This run uses the IHP SG13G2 PDK with a modified .lib file. The gates' delay, capacitance and power values were changed, so the results differ from those of the original IHP SG13G2. The other PDK files (.lef, .gds, wire RC) are unchanged.

==> config.mk <==
export PLATFORM = ihp-sg13g2
export DESIGN_NAME = vga_scan_ctrl
export DESIGN_NICKNAME = d
export VERILOG_FILES = /design/src/rtl/vga_scan_ctrl.sv
export SDC_FILE = /design/constraint.sdc
export NUM_CORES = 1
export LEC_CHECK = 0
export CORE_MARGIN = 20
export CORE_UTILIZATION = 30
export CTS_CLUSTER_SIZE = 6
export DETAILED_ROUTE_END_ITERATION = 12
export DONT_BUFFER_PORTS = 1
export GPL_TIMING_DRIVEN = 0
export LIB_FILES = /design/modified/sg13g2_stdcell_typ_1p20V_25C.lib
export PLACE_DENSITY = 0.55
export SYNTH_ARGS = -nofsm -noshare
export SYNTH_HDL_FRONTEND = slang
export SYNTH_SLANG_ARGS = --single-unit
==> constraint.sdc <==
create_clock -name clk -period 1.5 [get_ports clk]
set_clock_uncertainty 0.2 [all_clocks]
set_input_delay 0.3 -clock clk [delete_from_list [all_inputs] [get_ports clk]]
set_output_delay 0.3 -clock clk [all_outputs]
set_load 0.01 [all_outputs]
==> src/rtl/vga_scan_ctrl.sv <==
// VGA raster scan controller: pixel/line counters, phase tracking, sync decode
// and one-clock line/frame wrap pulses, all advancing on the pixel tick en.
module vga_scan_ctrl #(
  parameter int unsigned H_VIS  = 640,
  parameter int unsigned H_FP   = 16,
  parameter int unsigned H_SYNC = 96,
  parameter int unsigned H_BP   = 48,
  parameter int unsigned V_VIS  = 480,
  parameter int unsigned V_FP   = 10,
  parameter int unsigned V_SYNC = 2,
  parameter int unsigned V_BP   = 33
) (
  input  logic       clk,
  input  logic       rst_n,
  input  logic       en,
  output logic [9:0] x,
  output logic [9:0] y,
  output logic       hsync,
  output logic       vsync,
  output logic       video_on,
  output logic [1:0] h_state,
  output logic       line_end,
  output logic       frame_start
);

  localparam int unsigned CW    = 10;
  localparam int unsigned H_TOT = H_VIS + H_FP + H_SYNC + H_BP;
  localparam int unsigned V_TOT = V_VIS + V_FP + V_SYNC + V_BP;

  localparam logic [CW-1:0] H_LAST     = CW'(H_TOT - 1);
  localparam logic [CW-1:0] H_FRONT_AT = CW'(H_VIS);
  localparam logic [CW-1:0] H_SYNC_AT  = CW'(H_VIS + H_FP);
  localparam logic [CW-1:0] H_BACK_AT  = CW'(H_VIS + H_FP + H_SYNC);
  localparam logic [CW-1:0] V_LAST     = CW'(V_TOT - 1);
  localparam logic [CW-1:0] V_FRONT_AT = CW'(V_VIS);
  localparam logic [CW-1:0] V_SYNC_AT  = CW'(V_VIS + V_FP);
  localparam logic [CW-1:0] V_BACK_AT  = CW'(V_VIS + V_FP + V_SYNC);

  typedef enum logic [1:0] {
    PH_VIS   = 2'd0,
    PH_FRONT = 2'd1,
    PH_SYNC  = 2'd2,
    PH_BACK  = 2'd3
  } phase_e;

  logic [CW-1:0] x_q, x_d, y_q, y_d;
  phase_e        h_state_q, h_state_d, v_state_q, v_state_d;
  logic          line_end_q, line_end_d;
  logic          frame_start_q, frame_start_d;
  logic          x_wrap, y_wrap;

  // Phase changes on the count value being entered, by exact boundary match.
  function automatic phase_e next_phase(input phase_e        cur,
                                        input logic [CW-1:0] nxt,
                                        input logic [CW-1:0] front_at,
                                        input logic [CW-1:0] sync_at,
                                        input logic [CW-1:0] back_at);
    next_phase = cur;
    if (nxt == '0)            next_phase = PH_VIS;
    else if (nxt == front_at) next_phase = PH_FRONT;
    else if (nxt == sync_at)  next_phase = PH_SYNC;
    else if (nxt == back_at)  next_phase = PH_BACK;
  endfunction

  assign x_wrap = (x_q == H_LAST);
  assign y_wrap = (y_q == V_LAST);

  always_comb begin
    x_d           = x_q;
    y_d           = y_q;
    h_state_d     = h_state_q;
    v_state_d     = v_state_q;
    line_end_d    = 1'b0;
    frame_start_d = 1'b0;
    if (en) begin
      x_d        = x_wrap ? '0 : x_q + CW'(1);
      h_state_d  = next_phase(h_state_q, x_d, H_FRONT_AT, H_SYNC_AT, H_BACK_AT);
      line_end_d = x_wrap;
      if (x_wrap) begin
        y_d           = y_wrap ? '0 : y_q + CW'(1);
        v_state_d     = next_phase(v_state_q, y_d, V_FRONT_AT, V_SYNC_AT, V_BACK_AT);
        frame_start_d = y_wrap;
      end
    end
  end

  always_ff @(posedge clk or negedge rst_n) begin
    if (!rst_n) begin
      x_q           <= '0;
      y_q           <= '0;
      h_state_q     <= PH_VIS;
      v_state_q     <= PH_VIS;
      line_end_q    <= 1'b0;
      frame_start_q <= 1'b0;
    end else begin
      x_q           <= x_d;
      y_q           <= y_d;
      h_state_q     <= h_state_d;
      v_state_q     <= v_state_d;
      line_end_q    <= line_end_d;
      frame_start_q <= frame_start_d;
    end
  end

  // Sync and blanking are pure decodes of the phase registers.
  assign x           = x_q;
  assign y           = y_q;
  assign h_state     = h_state_q;
  assign hsync       = (h_state_q != PH_SYNC);
  assign vsync       = (v_state_q != PH_SYNC);
  assign video_on    = (h_state_q == PH_VIS) && (v_state_q == PH_VIS);
  assign line_end    = line_end_q;
  assign frame_start = frame_start_q;

endmodule
==> ihp-sg13g2_excerpts/config.mk <==
# Some lines of ihp-sg13g2/config.mk
# The design's config.mk overrides what is set with ?=.
export DONT_USE_CELLS += \
sg13g2_lgcp_1 \
sg13g2_sighold \
sg13g2_slgcp_1 \
sg13g2_dfrbp_2
export MIN_ROUTING_LAYER    ?= Metal2
export MAX_ROUTING_LAYER    ?= Metal5
==> ihp-sg13g2_excerpts/tech.lef <==
# Some lines of ihp-sg13g2/lef/sg13g2_tech.lef
LAYER Metal2
  TYPE ROUTING ;
  DIRECTION VERTICAL ;
  PITCH 0.48 ;
  WIDTH 0.20 ;
END Metal2
LAYER Metal3
  TYPE ROUTING ;
  DIRECTION HORIZONTAL ;
  PITCH 0.42 ;
  WIDTH 0.20 ;
END Metal3
LAYER Metal4
  TYPE ROUTING ;
  DIRECTION VERTICAL ;
  PITCH 0.48 ;
  WIDTH 0.20 ;
END Metal4
LAYER Metal5
  TYPE ROUTING ;
  DIRECTION HORIZONTAL ;
  PITCH 0.42 ;
  WIDTH 0.20 ;
END Metal5
# Some lines of ihp-sg13g2/lef/sg13g2_stdcell.lef
SITE CoreSite
  CLASS CORE ;
  SIZE 0.48 BY 3.78 ;
END CoreSite
==> ihp-sg13g2_excerpts/setRC.tcl <==
# Some lines of ihp-sg13g2/setRC.tcl
# kohm/um and pF/um, for estimates until the routed wires are extracted.
set_layer_rc -layer Metal2 -resistance 2.53519E-03 -capacitance 1.69121E-04
set_layer_rc -layer Metal3 -resistance 1.54329E-03 -capacitance 1.82832E-04
set_layer_rc -layer Metal4 -resistance 6.31424E-04 -capacitance 1.66454E-04
set_layer_rc -layer Metal5 -resistance 6.84051E-04 -capacitance 8.57431E-05
set_wire_rc -signal -resistance 2.07259E-03 -capacitance 1.73072E-04
set_wire_rc -clock -resistance 2.48603E-03 -capacitance 1.44812E-04
==> ihp-sg13g2_excerpts/modified/cells.lib <==
/* Modified .lib (not the original IHP SG13G2 values) */
/* Excerpt of the modified library that the flow read. It holds, for a selection of cell families,
   the type with the most instances after synthesis of the first run. It also covers part of the
   worst setup path after layout of the first run. Delay tables are given for some arcs of that
   path, cut to the rows and columns near its slews and loads. Where several tables fit an arc's
   edges, the slowest sets its delay; tables that set no delay on this path are left out. The other
   tables are samples, cut to their first index points. Everything else is left out. */
/* /design/modified/sg13g2_stdcell_typ_1p20V_25C.lib (modified) */
library (sg13g2_stdcell_typ_1p20V_25C) {
  delay_model : table_lookup;
  capacitive_load_unit (1,pf);
  leakage_power_unit : "1pW";
  time_unit : "1ns";
  voltage_unit : "1V";
  nom_voltage : 1.2;
  power_lut_template (POWER_7x7ds1) {
    variable_1 : input_transition_time;
    variable_2 : total_output_net_capacitance;
  }
  lu_table_template (TIMING_DELAY_7x7ds1) {
    variable_1 : input_net_transition;
    variable_2 : total_output_net_capacitance;
  }
  power_lut_template (passive_POWER_7x1ds1) {
    variable_1 : input_transition_time;
  }
  cell (sg13g2_a21o_1) {
    area : 12.7008;
    pin (X) {
      direction : "output";
      function : "((A1*A2)+B1)";
      timing () {
        related_pin : "B1";
        timing_sense : positive_unate;
        timing_type : combinational;
        when : "(A1 * !A2)";
        cell_rise (TIMING_DELAY_7x7ds1) {
          index_1 ("0.0186, 0.0966");
          index_2 ("0.001, 0.0234");
          values ( \
            "0.0454888, 0.102497", \
            "0.0747758, 0.133125" \
          );
        }
      }
    }
    pin (A1) {
      direction : "input";
      capacitance : 0.00358721;
    }
    pin (A2) {
      direction : "input";
      capacitance : 0.00370569;
    }
    pin (B1) {
      direction : "input";
      capacitance : 0.00347375;
    }
  }
  cell (sg13g2_a21oi_1) {
    area : 9.072;
    cell_leakage_power : 182.018;
    pin (Y) {
      direction : "output";
      function : "!((A1*A2)+B1)";
    }
    pin (A1) {
      direction : "input";
      capacitance : 0.00397837;
    }
    pin (A2) {
      direction : "input";
      capacitance : 0.00402533;
    }
    pin (B1) {
      direction : "input";
      capacitance : 0.00379934;
    }
  }
  cell (sg13g2_and4_1) {
    area : 14.5152;
    cell_leakage_power : 319.009;
    pin (X) {
      direction : "output";
      function : "(A*B*C*D)";
      timing () {
        related_pin : "A";
        timing_sense : positive_unate;
        timing_type : combinational;
        cell_rise (TIMING_DELAY_7x7ds1) {
          index_1 ("0.0186, 0.0966");
          index_2 ("0.001, 0.0234, 0.039");
          values ( \
            "0.0910264, 0.15732, 0.193774", \
            "0.115088, 0.18193, 0.21832" \
          );
        }
      }
      internal_power () {
        related_pin : "D";
        rise_power (POWER_7x7ds1) {
          index_1 ("0.0186, 0.0966, 0.174");
          index_2 ("0.001, 0.0234");
          values ( \
            "0.0189368, 0.0193825", \
            "0.0185687, 0.019129", \
            "0.0185598, 0.0188933" \
          );
        }
      }
    }
    pin (A) {
      direction : "input";
      capacitance : 0.00289112;
    }
    pin (B) {
      direction : "input";
      capacitance : 0.00304486;
    }
    pin (C) {
      direction : "input";
      capacitance : 0.00303925;
    }
    pin (D) {
      direction : "input";
      capacitance : 0.00304896;
    }
  }
  cell (sg13g2_buf_1) {
    area : 7.2576;
    cell_leakage_power : 170.991;
    pin (X) {
      direction : "output";
      function : "A";
    }
    pin (A) {
      direction : "input";
      capacitance : 0.0026708;
    }
  }
  cell (sg13g2_buf_4) {
    area : 14.5152;
    pin (X) {
      direction : "output";
      function : "A";
      timing () {
        related_pin : "A";
        timing_sense : positive_unate;
        timing_type : combinational;
        cell_rise (TIMING_DELAY_7x7ds1) {
          index_1 ("0.0966, 0.174, 0.3294");
          index_2 ("0.001, 0.0936");
          values ( \
            "0.104683, 0.176099", \
            "0.132124, 0.205841", \
            "0.172995, 0.251702" \
          );
        }
      }
    }
    pin (A) {
      direction : "input";
      capacitance : 0.00436854;
    }
  }
  cell (sg13g2_dfrbpq_1) {
    area : 48.9888;
    cell_leakage_power : 678.986;
    pin (Q) {
      direction : "output";
      function : "IQ";
    }
    pin (CLK) {
      direction : "input";
      capacitance : 0.00360058;
      internal_power () {
        rise_power (passive_POWER_7x1ds1) {
          index_1 ("0.0186, 0.0966");
          values ( \
            "0.0164597, 0.0158841" \
          );
        }
      }
    }
    pin (D) {
      direction : "input";
      capacitance : 0.00184551;
    }
    pin (RESET_B) {
      direction : "input";
      capacitance : 0.00661266;
    }
    ff (IQ,IQN) {
      clear : "RESET_B'";
      clocked_on : "CLK";
      next_state : "D";
    }
  }
  cell (sg13g2_dfrbpq_2) {
    area : 50.8032;
    pin (Q) {
      direction : "output";
      function : "IQ";
      timing () {
        related_pin : "CLK";
        timing_sense : non_unate;
        timing_type : rising_edge;
        cell_fall (TIMING_DELAY_7x7ds1) {
          index_1 ("0.0186, 0.0966");
          index_2 ("0.001, 0.0468");
          values ( \
            "0.248526, 0.341462", \
            "0.304516, 0.397344" \
          );
        }
      }
    }
    pin (CLK) {
      direction : "input";
      capacitance : 0.00361278;
    }
    pin (D) {
      direction : "input";
      capacitance : 0.00185026;
    }
    pin (RESET_B) {
      direction : "input";
      capacitance : 0.00666994;
    }
    ff (IQ,IQN) {
      clear : "RESET_B'";
      clocked_on : "CLK";
      next_state : "D";
    }
  }
  cell (sg13g2_inv_1) {
    area : 5.4432;
    cell_leakage_power : 76.2339;
    pin (Y) {
      direction : "output";
      function : "!(A)";
      timing () {
        related_pin : "A";
        timing_sense : negative_unate;
        timing_type : combinational;
        cell_rise (TIMING_DELAY_7x7ds1) {
          index_1 ("0.0186, 0.0966, 0.174");
          index_2 ("0.001, 0.0234, 0.039");
          values ( \
            "0.0185082, 0.0764072, 0.115323", \
            "0.0358501, 0.114641, 0.155108", \
            "0.0445134, 0.144927, 0.190113" \
          );
        }
      }
    }
    pin (A) {
      direction : "input";
      capacitance : 0.0028101;
    }
  }
  cell (sg13g2_mux2_1) {
    area : 18.144;
    cell_leakage_power : 423.703;
    pin (X) {
      direction : "output";
      function : "(!S*A0)+(S*A1)";
      timing () {
        related_pin : "S";
        timing_sense : negative_unate;
        timing_type : combinational;
        when : "(A0 * !A1)";
        cell_rise (TIMING_DELAY_7x7ds1) {
          index_1 ("0.0186, 0.0966");
          index_2 ("0.001, 0.0234");
          values ( \
            "0.0993833, 0.158931", \
            "0.128022, 0.18766" \
          );
        }
      }
    }
    pin (A0) {
      direction : "input";
      capacitance : 0.00275274;
    }
    pin (A1) {
      direction : "input";
      capacitance : 0.00285576;
    }
    pin (S) {
      direction : "input";
      capacitance : 0.00499981;
    }
  }
  cell (sg13g2_nand2_1) {
    area : 7.2576;
    cell_leakage_power : 183.615;
    pin (Y) {
      direction : "output";
      function : "!(A*B)";
      timing () {
        related_pin : "A";
        timing_sense : negative_unate;
        timing_type : combinational;
        cell_rise (TIMING_DELAY_7x7ds1) {
          index_1 ("0.0186, 0.0966, 0.174");
          index_2 ("0.001, 0.0234, 0.039");
          values ( \
            "0.0206734, 0.0790429, 0.118387", \
            "0.0397721, 0.117857, 0.158605", \
            "0.0493032, 0.14861, 0.194225" \
          );
        }
      }
    }
    pin (A) {
      direction : "input";
      capacitance : 0.0034054;
    }
    pin (B) {
      direction : "input";
      capacitance : 0.00351418;
    }
  }
  cell (sg13g2_nor3_1) {
    area : 9.072;
    cell_leakage_power : 188.267;
    pin (Y) {
      direction : "output";
      function : "!(A+B+C)";
    }
    pin (A) {
      direction : "input";
      capacitance : 0.00373362;
    }
    pin (B) {
      direction : "input";
      capacitance : 0.0037476;
    }
    pin (C) {
      direction : "input";
      capacitance : 0.00359446;
    }
  }
  cell (sg13g2_nor4_2) {
    area : 21.7728;
    pin (Y) {
      direction : "output";
      function : "!(A+B+C+D)";
      timing () {
        related_pin : "D";
        timing_sense : negative_unate;
        timing_type : combinational;
        cell_rise (TIMING_DELAY_7x7ds1) {
          index_1 ("0.0186, 0.0966");
          index_2 ("0.001, 0.0468");
          values ( \
            "0.0491901, 0.268532", \
            "0.0683644, 0.288769" \
          );
        }
      }
    }
    pin (A) {
      direction : "input";
      capacitance : 0.00714101;
    }
    pin (B) {
      direction : "input";
      capacitance : 0.00708928;
    }
    pin (C) {
      direction : "input";
      capacitance : 0.00703335;
    }
    pin (D) {
      direction : "input";
      capacitance : 0.00686212;
    }
  }
  cell (sg13g2_o21ai_1) {
    area : 9.072;
    cell_leakage_power : 281.141;
    pin (Y) {
      direction : "output";
      function : "!((A1+A2)*B1)";
      timing () {
        related_pin : "A1";
        timing_sense : negative_unate;
        timing_type : combinational;
        cell_rise (TIMING_DELAY_7x7ds1) {
          index_1 ("0.0186, 0.0966");
          index_2 ("0.001, 0.0234, 0.039");
          values ( \
            "0.0594889, 0.199028, 0.294576", \
            "0.08486, 0.227868, 0.323668" \
          );
        }
      }
    }
    pin (A1) {
      direction : "input";
      capacitance : 0.00418072;
    }
    pin (A2) {
      direction : "input";
      capacitance : 0.00414234;
    }
    pin (B1) {
      direction : "input";
      capacitance : 0.00397994;
    }
  }
  cell (sg13g2_or2_1) {
    area : 9.072;
    cell_leakage_power : 158.555;
    pin (X) {
      direction : "output";
      function : "(A+B)";
    }
    pin (A) {
      direction : "input";
      capacitance : 0.00251812;
    }
    pin (B) {
      direction : "input";
      capacitance : 0.00234306;
    }
  }
  cell (sg13g2_or4_1) {
    area : 14.5152;
    pin (X) {
      direction : "output";
      function : "(A+B+C+D)";
      timing () {
        related_pin : "B";
        timing_sense : positive_unate;
        timing_type : combinational;
        cell_fall (TIMING_DELAY_7x7ds1) {
          index_1 ("0.0966, 0.174, 0.3294");
          index_2 ("0.001, 0.0234, 0.039");
          values ( \
            "0.259814, 0.368676, 0.420449", \
            "0.284571, 0.394196, 0.446263", \
            "0.322984, 0.43629, 0.489166" \
          );
        }
      }
    }
    pin (A) {
      direction : "input";
      capacitance : 0.00263961;
    }
    pin (B) {
      direction : "input";
      capacitance : 0.00254709;
    }
    pin (C) {
      direction : "input";
      capacitance : 0.00251368;
    }
    pin (D) {
      direction : "input";
      capacitance : 0.00242994;
    }
  }
  cell (sg13g2_xnor2_1) {
    area : 14.5152;
    cell_leakage_power : 235.668;
    pin (Y) {
      direction : "output";
      function : "!(A^B)";
      timing () {
        related_pin : "A";
        timing_sense : non_unate;
        timing_type : combinational;
        cell_rise (TIMING_DELAY_7x7ds1) {
          index_1 ("0.0186, 0.0966");
          index_2 ("0.001, 0.0234");
          values ( \
            "0.0451488, 0.154724", \
            "0.0680084, 0.181424" \
          );
        }
      }
      internal_power () {
        related_pin : "B";
        rise_power (POWER_7x7ds1) {
          index_1 ("0.0186, 0.0966, 0.174");
          index_2 ("0.001, 0.0234, 0.039");
          values ( \
            "0.0159889, 0.0159224, 0.0155597", \
            "0.0153111, 0.015628, 0.015551", \
            "0.0153223, 0.015656, 0.0155455" \
          );
        }
      }
    }
    pin (A) {
      direction : "input";
      capacitance : 0.00775807;
    }
    pin (B) {
      direction : "input";
      capacitance : 0.00702187;
    }
  }
}
(results with the modified .lib)
## The excerpt's cells in the synthesized netlist of the first run

Instances and area:

| library cell | number | total area (um^2) |
|---|---|---|
| dfrbpq_1 | 26 | 1,273.7 |
| xnor2_1 | 10 | 145.2 |
| nand2_1 | 10 | 72.6 |
| o21ai_1 | 9 | 81.6 |
| inv_1 | 8 | 43.5 |
| and4_1 | 7 | 101.6 |
| nor3_1 | 7 | 63.5 |
| a21oi_1 | 5 | 45.4 |
| a21o_1 | 3 | 38.1 |
| buf_1 | 3 | 21.8 |
| mux2_1 | 2 | 36.3 |
| or2_1 | 2 | 18.1 |
| nor4_2 | 1 | 21.8 |
| or4_1 | 1 | 14.5 |
| other types (16) | 49 | 518.8 |
| all cells | 143 | 2,496.5 |

## Cell delays on the worst setup path of the routed design of the first run

Extracted parasitics: loads include the wires, and delays are computed at the effective capacitance, not at the whole load.

- Path type: reg2reg
- Clock arrival at the launching flip-flop: 0.1912 ns

Arcs:

| library cell | timing arc | transitions | input wire delay (ns) | slew at the input (ns) | load capacitance (pF) | cell delay (ns) | output arrival (ns) |
|---|---|---|---|---|---|---|---|
| dfrbpq_2 | CLK to Q | rise to fall | 0.0000 | 0.0519 | 0.0428 | 0.3569 | 0.5481 |
| or4_1 | B to X | fall to fall | 0.0003 | 0.1166 | 0.0077 | 0.2989 | 0.8473 |
| nor4_2 | D to Y | fall to rise | 0.0000 | 0.0698 | 0.0120 | 0.1146 | 0.9620 |
| buf_4 | A to X | rise to rise | 0.0002 | 0.1260 | 0.0091 | 0.1214 | 1.0836 |
| a21o_1 | B1 to X | rise to rise | 0.0000 | 0.0292 | 0.0047 | 0.0590 | 1.1426 |
| a21o_1 | B1 to X | rise to rise | 0.0000 | 0.0358 | 0.0136 | 0.0841 | 1.2267 |
| a21oi_2 | A1 to Y | rise to fall | 0.0001 | 0.0591 | 0.0060 | 0.0533 | 1.2801 |
| mux2_1 | S to X | fall to rise | 0.0001 | 0.0376 | 0.0021 | 0.1092 | 1.3894 |

- Data arrival time: 1.3894 ns
- Required time: 1.3242 ns
- Path slack: -0.0653 ns

(results with the modified .lib)
==> results of run 1 <==
==> synthesized netlist by cell type <==
master	count	share of area
a21o_1	3	0.015
a21o_2	1	0.0058
a21oi_1	5	0.018
a22oi_1	3	0.013
and2_1	3	0.011
and3_1	4	0.020
and3_2	1	0.0051
and4_1	7	0.041
buf_1	3	0.0087
buf_8	1	0.0094
dfrbpq_1	26	0.51
inv_1	8	0.017
mux2_1	2	0.015
nand2_1	10	0.029
nand2b_1	4	0.015
nand3_1	7	0.025
nand3b_1	1	0.0051
nand4_1	4	0.017
nor2_1	7	0.020
nor2_2	1	0.0044
nor2b_1	4	0.015
nor3_1	7	0.025
nor4_1	3	0.013
nor4_2	1	0.0087
o21ai_1	9	0.033
or2_1	2	0.0073
or3_1	1	0.0051
or4_1	1	0.0058
xnor2_1	10	0.058
xor2_1	4	0.023
==> power groups by stage <==
stage	Sequential [mW]	Combinational (mW)	Clock [mW]
2_1_floorplan	1.69	0.170	0
3_3_place_gp	1.72	0.185	0
3_5_place_dp	1.73	0.199	0
4_1_cts	1.71	0.227	0.409
5_1_grt	1.72	0.261	0.431
6_report	1.70	0.247	0.397
==> layout make-up <==
| class | count | share of cell area |
|---|---|---|
| Multi-Input combinational cell | 105 | 0.409 |
| Sequential cell | 26 | 0.457 |
| Timing Repair Buffer | 22 | 0.0751 |
| Inverter | 8 | 0.0159 |
| Buffer | 2 | 0.00509 |
| Clock buffer | 8 | 0.0382 |
==> worst max-delay path: stages (launching register included) <==
cell	delay, ps
dfrbpq_2	360
or4_1	300
nor4_2	110
buf_4	120
a21o_1	60
a21o_1	80
a21oi_2	50
mux2_1	110
==> cells in the final DEF (no fill, tap or decap), types with 7 or more instances in the layout <==
cell,count
inv_1,7
nor2_1,7
o21ai_1,9
dfrbpq_2,16
xnor2_1,10
dfrbpq_1,10
nand2_1,9
nand3_1,7
buf_4,9
buf_1,17
==> through the flow <==
step | std cells | setup WS [ps] | hold WS, ps | cell area, um^2 | utilization
floorplan | 143 | -36.4 | 177 | 2520 | -
global placement | 143 | -194 | 206 | 2520 | 0.320
detailed placement | 147 | -306 | 218 | 2550 | 0.323
CTS | 165 | -86.6 | 59.2 | 2780 | 0.353
global route | 171 | -129 | 43.3 | 2850 | 0.362
finish | 171 | -65.3 | 51.7 | 2850 | 0.362
==> per-layer routing <==
metal	GRT usage	part of all wire	vias up
Metal1	-	-	579
Metal2	0.0938	0.54	511
Metal3	0.0623	0.46	12
Metal4	0	0.0057	0
Metal5	0	0	-
==> worst paths after layout <==
check,startpoint,endpoint,slack (ps),cells past startpoint
min,rst_n,x[9],50,0
max in group asynchronous,rst_n,y[2],1010,0
max reg2reg,y[1],v_state_q[1],-70,7
min reg2reg,v_state_q[0],v_state_q[0],240,2
min in group clk,en,x[4],80,3
max,y[1],v_state_q[1],-70,7
==> flip-flops by register name, indices dropped and copies added (netlist names) <==
register / flops
frame_start: 1
x: 10
v_state_q: 2
y: 10
h_state: 2
line_end: 1
==> logic make-up after synthesis <==
logic type / share of synthesized area
compound gates: 0.0850
xor+xnor: 0.0814
buf+inv: 0.0356
flops: 0.510
mux: 0.0145
simple gates: 0.273
==> what timing repair did <==
action / in CTS / in global routing
setup endpoints to repair: 11 / 12
setup buffers: 12 / 6
pin swaps: 7 / 5
gates resized for setup: 17 / 3
==> qor.yml, run 1 <==
status:
  outcome: "finished, violations left"
  failed_checks: "negative setup slack"
grt:
  grt_pass1_wl_um: 7300
  gr-usage-all-layers: 0.0381
  grt-ovfl-total: 0
  grt_pass1_vias: 1073
  grt_max_degree: 27
  grt_antenna_before_repair: 0
timing:
  final.setup.worst_slack_ps: -65.3
  final-setup-viol-count: 7
  finalSetupTns_ps: -265
  fmax_mhz: 639
  rsz0062_at_grt: "yes"
  maxSlewHeadroom: 0.879
  hold_viol_final: 0
  min_period_ps: 1570
  maxSlewViolCount: 0
  tightest_slew_ps: 304
  drv_fanout: 0
  period_share: 1.04
layout:
  multiInputGateArea_um2: 1170
  fillers: 499
  nets: 173
  antenna_cells: 0
  regArea_um2: 1300
  syn_to_final_growth_pct: 14.2
  drive_gt1_frac: 0.251
run:
  maxCapViolations: 0
die:
  ios: 30
  initial_core_util: 0.317
  dieArea_um2: 17200
  die_x_um: 131
  nWellTaps: 0
  core_um2: 7890
  rows: 23
  die_h_um: 131
critical_path:
  path_class: "reg2reg"
  cp_max_fo: 6
  worstPathRequired_ps: 1320
  worst_setup_path_start_kind: "flip-flop"
  arrival_ps: 1390
  endpoint_kind: "flip-flop"
placement:
  port_buffers: 0
  routabilityCongestion: 0.504
  hpwl_um: 3350
synth:
  ys_warn_count: 1
  synth-seq-area-share: 0.510
  ys_types: 30
  synth.net_count: 146
  syn_inst: 143
  synth_seq_cells: 26
  synth_area_um2: 2500
  avgSynthCellArea_um2: 17.5
detailed_routing:
  wl_metal4_um: 27
  route.vias.total: 1102
  drc_errors: 0
  drt-metal2-wl_um: 2560
  wl_metal3_um: 2180
  first_pass_iters: 4
  drt-initial-drc-count: 28
  wl_um: 4760
  wl_per_cell_um: 27.9
  ant_nets: 0
  drt-vias-per-instance: 6.44
worst_hold_path:
  hp-class: "in2async"
power_and_ir_drop:
  power-per-cell-area_nw_per_um2: 823
  peakVddDrop_mv: 5.97
  p_leak_nw: 708
  power_frac_seq: 0.726
  power.switching_uw: 392
  switching_share: 0.167
  power.share.combinational: 0.105
  power_mw: 2.35
  p_clk_frac: 0.169
  internal-power_mw: 1.95
clocking:
  cts_tree: "built"
  clockRootBuffer: "buf_4"
  clk_path_buf_depth: 2
  clk_latency_ps: 190
  cts_sinks: 26
  cts.clk_slew.worst_paths_ps: 50
  cts_hold_buf: 0
  cts_buffers: 5
  h-tree-depth: 2
Power figures use the tool's default switching activity.
==> inputs of run 2 (changes only) <==
--- a/config.mk
+++ b/config.mk
@@ -10,7 +10,6 @@
 export CTS_CLUSTER_SIZE = 6
 export DETAILED_ROUTE_END_ITERATION = 12
 export DONT_BUFFER_PORTS = 1
-export GPL_TIMING_DRIVEN = 0
 export LIB_FILES = /design/modified/sg13g2_stdcell_typ_1p20V_25C.lib
 export PLACE_DENSITY = 0.55
 export SYNTH_ARGS = -nofsm -noshare
(results with the modified .lib)
==> run 2 against run 1 <==
Effect of this change: the run now ends clean; setup slack better by 70 ps; critical path depth is 2 lower; first-iteration DRC count is 43% higher; non-clock buffer count is 18 higher; die area stayed put; via count is 4.0% higher; combinational power is 23% higher; power is 0.69% lower; cell count is 11% higher; highest routed layer unchanged.
==> qor.yml, run 2 (same netlist as run 1, synthesis figures left out) <==
status:
  outcome: "completed"
layout:
  final_cell_mix: "buf_1 (39), dfrbpq_2 (14), dfrbpq_1 (12)"
  fin_util: 0.370
  drive_gt1_frac: 0.164
  regArea_um2: 1300
  antenna_cells: 0
  mostFrequentLayoutCell: "buf_1"
  fillers: 503
  nets: 191
  fin_cells: 189
  multiInputGateArea_um2: 1150
  syn_to_final_growth_pct: 16.9
run:
  maxCapViolations: 0
timing:
  rsz0062_at_grt: "yes"
  maxSlewHeadroom: 0.910
  min_period_ps: 1500
  tightest_slew_ps: 226
  maxSlewViolCount: 0
  period_share: 0.997
  hold_viol_final: 0
  drv_fanout: 0
  final-setup-viol-count: 0
  fmax_mhz: 669
power_and_ir_drop:
  p_clk_frac: 0.170
  switching_share: 0.165
  p_leak_nw: 694
  power-per-cell-area_nw_per_um2: 799
  power.share.combinational: 0.130
  peakVddDrop_mv: 6.27
  power_frac_seq: 0.700
  internal-power_mw: 1.95
  power.switching_uw: 385
placement:
  routabilityCongestion: 0.517
  hpwl_um: 3610
  port_buffers: 0
  dp_cells: 178
critical_path:
  worst_setup_path_start_kind: "flip-flop"
  worstPathRequired_ps: 1320
  path_class: "reg2reg"
  arrival_ps: 1310
  endpoint_kind: "flip-flop"
  cp_max_fo: 6
grt:
  grt-ovfl-total: 0
  use_metal2: 0.0865
  use_metal4: 0
  grt_pass1_vias: 1165
  grt-busiest-layer: "Metal2"
  gr-usage-all-layers: 0.0382
  grt_max_degree: 27
  gr-usage-metal3: 0.0682
  grt_antenna_before_repair: 0
  grt_pass1_wl_um: 7430
detailed_routing:
  ant_nets: 0
  wl_per_cell_um: 25.5
  first_pass_iters: 4
  route.vias.total: 1146
  drc_errors: 0
  drt-initial-drc-count: 40
  wl_um: 4810
  drt-vias-per-instance: 6.06
clocking:
  cts.clk_slew.worst_paths_ps: 50
  clk_path_buf_depth: 2
  h-tree-depth: 2
  clk_latency_ps: 190
  cts_tree: "built"
  clockRootBuffer: "buf_4"
  cts_buffers: 5
  cts_sinks: 26
die:
  die_h_um: 131
  initial_core_util: 0.317
  rows: 23
  ios: 30
  nWellTaps: 0
  dieArea_um2: 17200
  die_x_um: 131
  core_um2: 7890
worst_hold_path:
  hp-class: "in2reg"
-- run 2: changes by cell type in the layout (fill, tap and decap cells not counted), moves of 2 or more --
cell,before,now
and4_2,3,1
dfrbpq_1,10,12
buf_4,9,7
buf_1,17,39
buf_8,2,0
and4_1,4,6
dfrbpq_2,16,14
-- run 2: per-layer routing --
| metal | wire (um) | up-vias | share of wire |
|---|---|---|---|
| Metal1 | - | 619 | - |
| Metal2 | 2550 | 523 | 0.53 |
| Metal3 | 2250 | 4 | 0.47 |
| Metal5 | 0 | - | 0 |
| Metal4 | 15 | 0 | 0.0031 |
-- run 2: per-stage QoR --
| stage | cell area, um^2 | power (mW) | setup TNS [ps] | worst slack, ps | hold WS (ps) |
|---|---|---|---|---|---|
| after floorplan | 2520 | 1.86 | -36.4 | -36.4 | 177 |
| after global placement | 2760 | 1.94 | 0 | 57.9 | 194 |
| after detailed placement | 2760 | 1.95 | 0 | 50.2 | 194 |
| after CTS | 2890 | 2.34 | 0 | 14.3 | 26.6 |
| after global routing | 2920 | 2.40 | -115 | -51.4 | 18.7 |
| final | 2920 | 2.33 | 0 | 4.80 | 32.4 |
-- run 2: worst max-delay path, stage by stage (launching register included) --
cell and delay (ps):
dfrbpq_2 300, or4_1 280, nor4_2 180, buf_1 170, or3_1 150, o21ai_1 40
-- run 2: power groups by stage --
stage	sequential, mW	clock, mW	combinational, mW
2_1_floorplan	1.69	0	0.170
3_3_place_gp	1.65	0	0.296
3_5_place_dp	1.65	0	0.299
4_1_cts	1.63	0.409	0.302
5_1_grt	1.64	0.428	0.332
6_report	1.63	0.396	0.303
-- run 2: area by class of cell --
type | instances | share of cell area
multi-input combinational | 105 | 0.393
inverter | 8 | 0.0149
timing repair buffer | 42 | 0.109
clock buffer | 8 | 0.0373
sequential | 26 | 0.445
-- run 2: path summary, 6_finish.rpt --
kind	end	slack (ps)	cells past startpoint	from
max	y[0]	5	5	y[5]
min	x[8]	30	2	en
max reg2reg	y[0]	5	5	y[5]
min reg2reg	v_state_q[0]	240	2	v_state_q[0]
max in group asynchronous	y[2]	1010	0	rst_n
min in group asynchronous	x[9]	50	0	rst_n
-- run 2: timing repair --
action,4_1_cts,5_1_grt
setup buffers,0,2
endpoints found under the setup margin,0,6
gates resized for setup,0,4
hold buffers,1,0
hold endpoints to repair,1,0
==> inputs of run 3 (changes only) <==
--- a/config.mk
+++ b/config.mk
@@ -5,13 +5,12 @@
 export SDC_FILE = /design/constraint.sdc
 export NUM_CORES = 1
 export LEC_CHECK = 0
-export CORE_MARGIN = 20
 export CORE_UTILIZATION = 30
-export CTS_CLUSTER_SIZE = 6
 export DETAILED_ROUTE_END_ITERATION = 12
 export DONT_BUFFER_PORTS = 1
 export LIB_FILES = /design/modified/sg13g2_stdcell_typ_1p20V_25C.lib
 export PLACE_DENSITY = 0.55
+export RECOVER_POWER = 100
 export SYNTH_ARGS = -nofsm -noshare
 export SYNTH_HDL_FRONTEND = slang
 export SYNTH_SLANG_ARGS = --single-unit
(results with the modified .lib)
==> run 3 against run 2 <==
Effect of this change: count of clock-buffer cells in the layout unchanged; final area increased by 0.75%; sequential cell count unchanged; critical path depth increased by 1; utilization increased by 0.28 points; combinational power increased by 6%; via count decreased by 0.44%; power increased by 0.47%; clock power decreased by 2%; die area decreased by 7.5%; global-route usage increased by 0.51 points; critical path type unchanged; critical endpoint is now v_state_q[1]; largest cell class unchanged.
==> qor.yml, run 3 (same netlist as run 1, synthesis figures left out) <==
clocking:
  cts_tree: "built"
  clk_path_buf_depth: 2
  clockRootBuffer: "buf_4"
  clk_latency_ps: 190
  h-tree-depth: 2
  cts_sinks: 26
  cts.clk_slew.worst_paths_ps: 50
  cts_buffers: 5
detailed_routing:
  drt-metal2-wl_um: 2510
  drt-vias-per-instance: 6.01
  wl_metal4_um: 65
  drt-initial-drc-count: 54
  wl_metal3_um: 2120
  first_pass_iters: 4
  wl_um: 4690
  drc_errors: 0
  wl_per_cell_um: 24.7
  route.vias.total: 1141
  ant_nets: 0
timing:
  maxSlewViolCount: 0
  drv_fanout: 0
  min_period_ps: 1460
  maxSlewHeadroom: 0.908
  rsz0062_at_grt: "yes"
  tightest_slew_ps: 231
  final-setup-viol-count: 0
  fmax_mhz: 686
  hold_viol_final: 0
  finalSetupTns_ps: 0
  period_share: 0.972
die:
  die_h_um: 126
  ios: 30
  initial_core_util: 0.317
  dieArea_um2: 15900
  nWellTaps: 0
  die_x_um: 126
  rows: 23
  core_um2: 7890
critical_path:
  endpoint_kind: "flip-flop"
  cp_slowest_stage_delay_ps: 290
  crit-reg2reg-capture: "v_state_q[1]"
  critPathTopFamily: "simple AND/OR/NAND/NOR gates"
  rrSetupSlack_ps: 40
  crit_chain: "or4_1 -> nor4_2 -> a21o_1 -> a21o_1 -> a21oi_1 -> mux2_1"
  path_class: "reg2reg"
  crit_path_top_delay_cell: "dfrbpq_2"
  critPathBufInv: 0
  reg2regPathDepth: 6
  worst_setup_path_start_kind: "flip-flop"
  cp_max_fo: 3
  cpMostUsedCell: "a21o_1"
  rr_startpoint: "y[4]"
  arrival_ps: 1280
  worstPathRequired_ps: 1320
layout:
  antenna_cells: 0
  syn_to_final_growth_pct: 17.8
  fin_cells: 190
  nets: 192
  drive_gt1_frac: 0.189
  design_area_um2: 2940
  mostFrequentLayoutCell: "buf_1"
  final_cell_mix: "buf_1 (35), dfrbpq_2 (14), dfrbpq_1 (12)"
  fillers: 519
placement:
  routabilityCongestion: 0.480
  hpwl_um: 3690
  dpl_cell_area_um2: 2750
  dp_cells: 176
  port_buffers: 0
run:
  maxCapViolations: 0
grt:
  grt_antenna_before_repair: 0
  grt-ovfl-total: 0
  grt_pass1_vias: 1174
  gr-usage-all-layers: 0.0433
  grt_pass1_wl_um: 7590
  grt_max_degree: 27
power_and_ir_drop:
  p_leak_nw: 684
  power_mw: 2.34
  peakVddDrop_mv: 4.36
  power-per-cell-area_nw_per_um2: 797
worst_hold_path:
  hp-class: "in2reg"
  min_path_cells: 2
  holdPathEnd: "x[1]"
  hp-start: "en"
status:
  outcome: "completed"
-- run 3: timing repair --
action                                  CTS  global route
hold buffers                              1             0
resized for setup                         0             6
endpoints found under the setup margin    0             8
endpoints found under the hold margin     1             0
setup buffers                             0             5
-- run 3: per-stage QoR --
step,util,hold WS (ps),setup slack [ps]
after global placement,0.349,194,50.8
after global routing,0.373,24.8,-17.3
after detailed placement,0.349,206,48.6
after CTS,0.365,32.9,30.5
after floorplan,-,177,-36.4
final,0.373,39.8,42.7
-- run 3: worst max-delay path by stage --
stage                     startpoint      endpoint  slack, ps  cells past startpoint
final                           y[4]  v_state_q[1]         40                      6
after global routing            y[8]  v_state_q[1]        -20                      6
after CTS                       y[1]          y[0]         30                      5
after detailed placement        x[2]          y[0]         50                      6
after global placement          y[1]          y[0]         50                      5
after floorplan                 y[1]  v_state_q[1]        -40                      6
-- run 3: worst reg2reg max path: stages, from the launching register on --
cell and delay, ps:
dfrbpq_2 290, or4_1 280, nor4_2 170, a21o_1 100, a21o_1 70, a21oi_1 60, mux2_1 120
-- run 3: layout make-up --
cell class	count	area, um^2	share of cell area
clock buffer	8	109	0.0370
inverter	8	43.5	0.0148
multi-input combinational	105	1150	0.391
sequential	26	1300	0.442
timing repair buffer	43	341	0.116
-- run 3: power breakdown --
part	switching [mW]	internal, mW
sequential	0.0492	1.58
clock	0.173	0.217
combinational	0.165	0.156
-- run 3: routing by layer --
metal / vias up / track usage / part of all wire
Metal3: 18 / 0.0694 / 0.45
Metal2: 506 / 0.109 / 0.53
Metal1: 617 / - / -
Metal5: - / 0 / 0
Metal4: 0 / 0 / 0.014
